### src/rtl/axi_sram_slave.sv
// AXI3 slave bridging single-beat-at-a-time bursts onto a synchronous SRAM port.
// One transaction in flight; reads take two cycles per beat.
module axi_sram_slave #(
    parameter int unsigned SRAM_AW = 20
) (
    input  logic               aclk,
    input  logic               areset,
    // read address
    input  logic [3:0]         arid,
    input  logic [31:0]        araddr,
    input  logic [3:0]         arlen,
    input  logic [2:0]         arsize,
    input  logic [1:0]         arburst,
    input  logic [1:0]         arlock,
    input  logic [3:0]         arcache,
    input  logic [2:0]         arprot,
    input  logic               arvalid,
    output logic               arready,
    // read data
    output logic [3:0]         rid,
    output logic [31:0]        rdata,
    output logic [1:0]         rresp,
    output logic               rlast,
    output logic               rvalid,
    input  logic               rready,
    // write address
    input  logic [3:0]         awid,
    input  logic [31:0]        awaddr,
    input  logic [3:0]         awlen,
    input  logic [2:0]         awsize,
    input  logic [1:0]         awburst,
    input  logic [1:0]         awlock,
    input  logic [3:0]         awcache,
    input  logic [2:0]         awprot,
    input  logic               awvalid,
    output logic               awready,
    // write data
    input  logic [3:0]         wid,
    input  logic [31:0]        wdata,
    input  logic [3:0]         wstrb,
    input  logic               wlast,
    input  logic               wvalid,
    output logic               wready,
    // write response
    output logic [3:0]         bid,
    output logic [1:0]         bresp,
    output logic               bvalid,
    input  logic               bready,
    // SRAM
    output logic               sram_en,
    output logic [3:0]         sram_we,
    output logic [SRAM_AW-1:0] sram_addr,
    output logic [31:0]        sram_wdata,
    input  logic [31:0]        sram_rdata
);

    typedef enum logic [2:0] {StIdle, StRIssue, StRBeat, StWData, StWResp} state_e;

    state_e      state_q, state_d;
    logic        last_was_wr_q, last_was_wr_d;
    logic [3:0]  rid_q, rid_d, bid_q, bid_d;
    logic [31:0] addr_q, addr_d;
    logic [3:0]  len_q, len_d, beat_q, beat_d;
    logic [2:0]  size_q, size_d;
    logic [1:0]  burst_q, burst_d;
    logic        err_q, err_d;
    logic        wl_err_q, wl_err_d;
    logic [31:0] rdata_q, rdata_d;
    logic        first_q, first_d;

    logic        sel_rd;
    logic        beat_last;
    logic [31:0] addr_next;
    logic        unused_inputs;

    assign unused_inputs = ^{arlock, arcache, arprot, awlock, awcache, awprot, wid};

    assign sel_rd    = arvalid & (~awvalid | last_was_wr_q);
    assign beat_last = (beat_q == len_q);
    assign addr_next = (burst_q == 2'b01) ? addr_q + (32'd1 << size_q) : addr_q;

    always_comb begin
        state_d       = state_q;
        last_was_wr_d = last_was_wr_q;
        rid_d         = rid_q;
        bid_d         = bid_q;
        addr_d        = addr_q;
        len_d         = len_q;
        beat_d        = beat_q;
        size_d        = size_q;
        burst_d       = burst_q;
        err_d         = err_q;
        wl_err_d      = wl_err_q;
        rdata_d       = rdata_q;
        first_d       = 1'b0;

        arready    = 1'b0;
        awready    = 1'b0;
        wready     = 1'b0;
        rvalid     = 1'b0;
        rresp      = 2'b00;
        rlast      = 1'b0;
        rdata      = rdata_q;
        rid        = rid_q;
        bvalid     = 1'b0;
        bresp      = 2'b00;
        bid        = bid_q;
        sram_en    = 1'b0;
        sram_we    = 4'b0000;
        sram_addr  = '0;
        sram_wdata = 32'h0;

        unique case (state_q)
            StIdle: begin
                arready = arvalid & sel_rd;
                awready = awvalid & ~sel_rd;
                if (arready) begin
                    rid_d         = arid;
                    addr_d        = araddr;
                    len_d         = arlen;
                    size_d        = arsize;
                    burst_d       = arburst;
                    beat_d        = 4'd0;
                    err_d         = (arsize > 3'd2) | arburst[1];
                    wl_err_d      = 1'b0;
                    last_was_wr_d = 1'b0;
                    state_d       = StRIssue;
                end else if (awready) begin
                    bid_d         = awid;
                    addr_d        = awaddr;
                    len_d         = awlen;
                    size_d        = awsize;
                    burst_d       = awburst;
                    beat_d        = 4'd0;
                    err_d         = (awsize > 3'd2) | awburst[1];
                    wl_err_d      = 1'b0;
                    last_was_wr_d = 1'b1;
                    state_d       = StWData;
                end
            end
            StRIssue: begin
                sram_en   = ~err_q;
                sram_addr = addr_q[SRAM_AW-1:0];
                first_d   = 1'b1;
                state_d   = StRBeat;
            end
            StRBeat: begin
                // SRAM data is only valid in the first beat cycle; hold it afterwards
                rdata   = first_q ? (err_q ? 32'h0 : sram_rdata) : rdata_q;
                rdata_d = rdata;
                rvalid  = 1'b1;
                rresp   = err_q ? 2'b10 : 2'b00;
                rlast   = beat_last;
                if (rready) begin
                    if (beat_last) begin
                        state_d = StIdle;
                    end else begin
                        beat_d  = beat_q + 4'd1;
                        addr_d  = addr_next;
                        state_d = StRIssue;
                    end
                end
            end
            StWData: begin
                wready = 1'b1;
                if (wvalid) begin
                    sram_en    = 1'b1;
                    sram_we    = err_q ? 4'b0000 : wstrb;
                    sram_addr  = addr_q[SRAM_AW-1:0];
                    sram_wdata = wdata;
                    addr_d     = addr_next;
                    if (wlast != beat_last) wl_err_d = 1'b1;
                    if (beat_last) begin
                        state_d = StWResp;
                    end else begin
                        beat_d = beat_q + 4'd1;
                    end
                end
            end
            StWResp: begin
                bvalid = 1'b1;
                bresp  = (err_q | wl_err_q) ? 2'b10 : 2'b00;
                if (bready) state_d = StIdle;
            end
            default: state_d = StIdle;
        endcase
    end

    always_ff @(posedge aclk or posedge areset) begin
        if (areset) begin
            state_q       <= StIdle;
            last_was_wr_q <= 1'b1;
            rid_q         <= 4'd0;
            bid_q         <= 4'd0;
            addr_q        <= 32'h0;
            len_q         <= 4'd0;
            beat_q        <= 4'd0;
            size_q        <= 3'd0;
            burst_q       <= 2'd0;
            err_q         <= 1'b0;
            wl_err_q      <= 1'b0;
            rdata_q       <= 32'h0;
            first_q       <= 1'b0;
        end else begin
            state_q       <= state_d;
            last_was_wr_q <= last_was_wr_d;
            rid_q         <= rid_d;
            bid_q         <= bid_d;
            addr_q        <= addr_d;
            len_q         <= len_d;
            beat_q        <= beat_d;
            size_q        <= size_d;
            burst_q       <= burst_d;
            err_q         <= err_d;
            wl_err_q      <= wl_err_d;
            rdata_q       <= rdata_d;
            first_q       <= first_d;
        end
    end

endmodule

### config.mk
export PLATFORM = ihp-sg13g2
export DESIGN_NAME = axi_sram_slave
export DESIGN_NICKNAME = d
export VERILOG_FILES = /design/src/rtl/axi_sram_slave.sv
export SDC_FILE = /design/constraint.sdc
export NUM_CORES = 1
export LEC_CHECK = 0
export BUFFER_PORTS_ARGS = -buffer_cell sg13g2_buf_2
export CORE_MARGIN = 20
export CORE_UTILIZATION = 30
export DETAILED_ROUTE_END_ITERATION = 8
export MAX_ROUTING_LAYER = Metal4
export PLACE_DENSITY = 0.56
export SLEW_MARGIN = 20
export SYNTH_ARGS = -nofsm -noshare
export SYNTH_HDL_FRONTEND = slang
export SYNTH_SLANG_ARGS = --single-unit
### constraint.sdc
create_clock -name aclk -period 6.13 [get_ports aclk]
set_clock_uncertainty 0.15 [all_clocks]
set_input_delay 0.9195 -clock aclk [delete_from_list [all_inputs] [get_ports aclk]]
set_output_delay 0.9195 -clock aclk [all_outputs]
set_load 0.01 [all_outputs]
======== Word level (Yosys, flattened, before mapping) ========
Cells that the tools add are included.
storage, ports and cells
  register bits ........................... 92
  word-level logic and storage cells ...... 113
cells by class
  $add $sub $neg .......................... 2
  order comparisons ....................... 2
  equal/unequal tests ..................... 14
  shift operators ......................... 1
  multiplexer cells ....................... 59
  bitwise logic cells ..................... 11
  reduce and logical (&&, ||, !) cells .... 11
operators with widths
  cell                                                            count
  2-to-1 mux 32 bit                                               11
  case mux 32 bit (3 select lines)                                1
  2-to-1 mux 4 bit                                                10
  case mux 20 bit (2 select lines)                                1
  adder 32 bit                                                    1
  << shifter 1 x 3 -> 32 bit (first input constant)               1
  2-to-1 mux 3 bit                                                8
  2-to-1 mux 20 bit                                               1
  2-to-1 mux 1 bit                                                17
  case mux 3 bit (5 select lines)                                 1
  2-to-1 mux 2 bit                                                6
  inequality test 2 bit (second input constant)                   6
  case mux 4 bit (3 select lines)                                 1
  AND reduction 5 bit                                             2
  AND reduction 4 bit                                             2
  == test 3 x 2 -> 1 bit (second input constant)                  2
  greater-than comparator 3 x 2 -> 1 bit (second input constant)  2
  adder 4 x 1 -> 4 bit (second input constant)                    1
  == test 4 bit                                                   1
  NOT 1 bit                                                       4
  bitwise OR 1 bit                                                4
  case mux 1 bit (2 select lines)                                 2
  AND reduction 2 bit                                             2
  nonzero test 2 bit                                              2
  9 further kinds                                                 11

======== Depth between registers and ports, before layout ========
  word-level depth ........................ 8
  depth in mapped cells ................... 11

======== Worst setup path after synthesis ========
No wires, ideal clock.
  kind .................................... input -> output
  start point ............................. input awvalid
  end point ............................... output arready
  data arrival time ....................... 1634 ps
  path slack .............................. 3426 ps
  stages .................................. 6
  path buffers ............................ 2
  path through ............................ nand2_1 -> and2_1 -> buf_1 -> buf_1 -> nand2_1 -> inv_1
between the ends
  cells in the longest elaborated chain, start to end .. 5
RTL lines
  what                RTL line  text
  start: declaration  35        input logic awvalid,
  NOT 1 bit           78        assign sel_rd = arvalid & (~awvalid | last_was_wr_q);
  bitwise OR 1 bit    78
  bitwise AND 1 bit   78
  bitwise AND 1 bit   115       arready = arvalid & sel_rd;
  2-to-1 mux 1 bit    113       unique case (state_q)
  end: declaration    18        output logic arready,
No other way between the ends.

======== Worst setup path after layout ========
  start point ............................. register state_q[1]
  end point ............................... output rdata[30]
between the ends
  cells in the longest elaborated chain, start to end .. 2
RTL lines
  what                      RTL line  text
  start: declaration        59        state_e state_q, state_d;
  start signal: assignment  191       state_q <= StIdle;
  start signal: assignment  205       state_q <= state_d;
  == test 3 x 2 -> 1 bit    113
  2-to-1 mux 32 bit         n/a
  end: declaration          21        output logic [31:0] rdata,
No other way between the ends.

==> impl_metrics.prom <==
# TYPE chip_impl_metric gauge
chip_impl_info{name="status",value="finished, violations left"} 1
chip_impl_info{name="failed_checks",value="max-fanout violations"} 1
chip_impl_metric{name="worst_slew_margin_rel",unit="%"} 81.7
chip_impl_metric{name="first_global_vias",unit=""} 5244
chip_impl_metric{name="worst_ep_required",unit="ns"} 5.06
chip_impl_metric{name="initial_utilization",unit="%"} 30.7
chip_impl_metric{name="gr-usage-all-layers",unit="%"} 10.0
chip_impl_metric{name="detailroute.wirelength.metal4",unit="um"} 147
chip_impl_metric{name="detailroute.wirelength.metal3",unit="mm"} 13.4
chip_impl_metric{name="die_width",unit="um"} 214
chip_impl_metric{name="synthesis.yosys.warnings",unit=""} 1
chip_impl_info{name="netlist_top_cells_count",value="80 x dfrbpq_1, 64 x o21ai_1, 62 x nand2_1, 59 x and2_1, 44 x mux2_1"} 1
chip_impl_metric{name="final_min_period_over_clock_period",unit="%"} 51.5
chip_impl_info{name="crit_family",value="buffers and inverters"} 1
chip_impl_metric{name="cellPowerDensity",unit="nW/um^2"} 232
chip_impl_metric{name="clkSlewWorstSetupHoldPaths",unit="ns"} 0.03
chip_impl_metric{name="worstPathMaxFanout",unit=""} 8
chip_impl_metric{name="syn_avg_cell_area",unit="sq um"} 15.1
chip_impl_metric{name="ant_nets",unit=""} 0
chip_impl_metric{name="count_of_inserted_tapcells",unit=""} 0
chip_impl_metric{name="max_freq",unit="MHz"} 317
chip_impl_metric{name="vias_post_dr",unit=""} 4930
chip_impl_metric{name="critPathArrivalTime",unit="ns"} 2.09
chip_impl_metric{name="timing.max_cap.violations",unit=""} 0
chip_impl_info{name="setup_repair_after_global_routing_missed_its_margin",value="false"} 1
chip_impl_info{name="ys_top_cells_by_area",value="dfrbpq_1 43%, mux2_1 8.8%, o21ai_1 6.4%"} 1
chip_impl_metric{name="post_cts.resized_instances",unit=""} 0
chip_impl_metric{name="cp_slowest_stage_delay",unit="ns"} 0.21
chip_impl_metric{name="clk-insertion-delay-late",unit="ns"} 0.30
chip_impl_metric{name="die-height",unit="um"} 214
chip_impl_metric{name="timing.final.max_slew_violations",unit=""} 0
chip_impl_info{name="cts_tree",value="done"} 1
chip_impl_info{name="setup.worst_path.start_class",value="flip-flop"} 1
chip_impl_metric{name="post-cts-setup-buffers",unit=""} 0
chip_impl_metric{name="synth_seq_cells",unit=""} 80
chip_impl_info{name="crit_type",value="flip-flop to output port"} 1
chip_impl_metric{name="core_region_area",unit="sq um"} 29600
chip_impl_metric{name="timing_worst_slew_pin_value",unit="ns"} 0.458
chip_impl_metric{name="fillers",unit=""} 1882
chip_impl_metric{name="final-setup-viol-count",unit=""} 0
chip_impl_info{name="timing.critical_path.mode_cell",value="buf_1"} 1
chip_impl_metric{name="global_route.overflow_total",unit=""} 0
chip_impl_info{name="synthDominantAreaCellType",value="dfrbpq_1"} 1
chip_impl_metric{name="finalWirelength",unit="mm"} 25.4
chip_impl_info{name="yosys_most_used_dff",value="dfrbpq_1"} 1
chip_impl_metric{name="floorplan.die_area",unit="sq um"} 45800
chip_impl_metric{name="cts_buffers",unit=""} 17
chip_impl_metric{name="port_buffers",unit=""} 246
chip_impl_info{name="clock-root-buffer",value="buf_8"} 1
chip_impl_metric{name="drt_pre_antenna_iters",unit=""} 4
chip_impl_metric{name="design_power_total",unit="mW"} 2.78
chip_impl_metric{name="fin_nets",unit=""} 1060
chip_impl_metric{name="drt-wirelength-per-cell",unit="um"} 29.2
chip_impl_metric{name="final_period_minus_worst_setup_slack",unit="ns"} 3.16
chip_impl_info{name="worstHoldPathType",value="flip-flop to flip-flop"} 1
chip_impl_metric{name="pins_over_their_fanout_limit",unit=""} 1
chip_impl_metric{name="area_of_the_mapped_netlist",unit="sq um"} 9080
chip_impl_metric{name="ios",unit=""} 295
chip_impl_metric{name="crit_buf_inv",unit=""} 6
chip_impl_metric{name="viasPerCell",unit=""} 5.67
chip_impl_metric{name="synth.distinct_cells",unit=""} 33
chip_impl_info{name="worst_path_max_delay_cell",value="dfrbpq_1"} 1
chip_impl_metric{name="tns",unit="ns"} 0
chip_impl_metric{name="drive_above_1_share",unit="%"} 30.8
chip_impl_metric{name="metal2_wl",unit="mm"} 11.9
chip_impl_metric{name="drt_drc_violations_left",unit=""} 0
chip_impl_info{name="cp_cell_sequence",value="buf_1, nand2b_1, nor2_2, nand2_1, buf_1, buf_1, buf_1, buf_1, o21ai_1, buf_2"} 1
chip_impl_metric{name="clkSinkCount",unit=""} 80
chip_impl_metric{name="grt_pass1_wl",unit="mm"} 37.0
chip_impl_metric{name="total_leakage_power",unit="nW"} 1170
chip_impl_metric{name="ctsHtreeMaxLevel",unit=""} 4
chip_impl_metric{name="synthesis.instances",unit=""} 600
chip_impl_metric{name="antennaDiodeCount",unit=""} 0
chip_impl_metric{name="grt_antenna_before_repair",unit=""} 0
chip_impl_metric{name="hpwl",unit="mm"} 21.3
chip_impl_metric{name="fin_util",unit="%"} 40.5
chip_impl_metric{name="ir_drop",unit="uV"} 2530
chip_impl_metric{name="share_of_yosys_cell_area_claimed_by_the_top_area_cell_type",unit="%"} 43.2
chip_impl_metric{name="finalWeightedCongestion",unit=""} 0.715
chip_impl_info{name="dominant_cell_by_count_in_the_synthesized_netlist",value="dfrbpq_1"} 1
chip_impl_info{name="worstSetupEndpointType",value="output port"} 1
chip_impl_metric{name="synthesis_to_layout_area_growth",unit="%"} 31.9
chip_impl_metric{name="pin_count_of_the_biggest_net_entering_global_routing",unit=""} 17
chip_impl_metric{name="first_iter_violations",unit=""} 184
chip_impl_metric{name="yosysSeqAreaShare",unit="%"} 43.2
chip_impl_metric{name="fp-row-count",unit=""} 45
chip_impl_metric{name="hold_violations",unit=""} 0
chip_impl_metric{name="cts.path.max_buffers",unit=""} 2
chip_impl_metric{name="cts_hold_buf",unit=""} 0
-- where the power goes --
group	switching, mW	internal (mW)
clock	0.169	0.390
combinational	0.606	0.472
sequential	0.102	1.04
total	0.877	1.90
-- cell usage in the layout (no fill, tap or decap), types with 4 or more instances in the layout --
| master | count |
|---|---|
| buf_2 | 246 |
| dfrbpq_1 | 80 |
| o21ai_1 | 64 |
| nand2_1 | 62 |
| buf_1 | 60 |
| and2_1 | 59 |
| mux2_1 | 44 |
| nand2b_1 | 40 |
| a21oi_1 | 32 |
| nor2_1 | 30 |
| inv_1 | 23 |
| nand3_1 | 22 |
| buf_16 | 16 |
| a22oi_1 | 14 |
| a221oi_1 | 12 |
| nor3_1 | 11 |
| a21o_1 | 8 |
| and3_1 | 7 |
| nand4_1 | 7 |
| nand3b_1 | 6 |
| xor2_1 | 6 |
| or2_1 | 4 |
| nor4_1 | 4 |
-- flip-flops by register name, indices dropped and copies added (netlist names) --
register	flops
rdata_q	32
addr_q	20
beat_q	4
bid	4
len_q	4
rid	4
size_q	3
state_q	3
burst_q	2
err_q	1
first_q	1
last_was_wr_q	1
wl_err_q	1
-- stage by stage --
stage	cell area, sq um	std cells	hold WS [ns]	worst slack (ns)
2_1_floorplan	9090	601	0.120	3.43
3_3_place_gp	11200	853	0.131	3.05
3_5_place_dp	11200	853	0.137	3.01
4_1_cts	12000	870	0.145	2.94
5_1_grt	12000	870	0.168	2.72
6_report	12000	870	0.142	2.97
-- layout make-up --
type	count	area [sq um]	area share, %
multi-input cells	441	4490	37.5
inverters	24	132	1.11
flip-flops and latches	80	3920	32.7
repair buffers	306	2670	22.3
clock buffers	17	749	6.26
tie cells	2	14.5	0.121
-- cells by family (layout without fill, tap and decap cells) --
group / after synthesis / count (layout) / synth area share, %
AND/OR/NAND/NOR: 261 / 261 / 25.4
AO/OA/AOI/OAI: 130 / 130 / 14.3
buffers and inverters: 78 / 347 / 7.31
other: 1 / 2 / 0.0799
multiplexers: 44 / 44 / 8.79
flip-flops: 80 / 80 / 43.2
XOR/XNOR: 6 / 6 / 0.959
-- path summary, 6_finish.rpt --
| kind | startpoint | end | slack [ns] | cells after the start |
|---|---|---|---|---|
| worst max-delay path | state_q[1] | rdata[30] | 2.97 | 10 |
| worst min-delay path | rdata_q[25] | rdata_q[25] | 0.14 | 2 |
| worst max register to register | state_q[1] | addr_q[13] | 3.58 | 9 |
| worst min register to register | rdata_q[25] | rdata_q[25] | 0.14 | 2 |
| max in group asynchronous | areset | beat_q[1] | 3.94 | 7 |
| min in group asynchronous | areset | rdata_q[25] | 0.82 | 2 |
-- routing by layer --
| metal | global-route usage [%] | vias up | part of all wire, % |
|---|---|---|---|
| Metal1 | - | 2644 | - |
| Metal3 | 13.7 | 32 | 53 |
| Metal5 | - | - | 0 |
| Metal2 | 15.2 | 2254 | 47 |
| Metal4 | 0 | 0 | 0.58 |
-- worst reg2reg max path, delay by kind of cell, from the launching register on --
kind	cells	stage delay, ns
and+or+nand+nor	3	0.87
buffers and inverters	3	0.53
AOI/OAI and AO/OA	3	0.67
DFF	1	0.21
No activity file was read; power rests on OpenSTA's default activity.
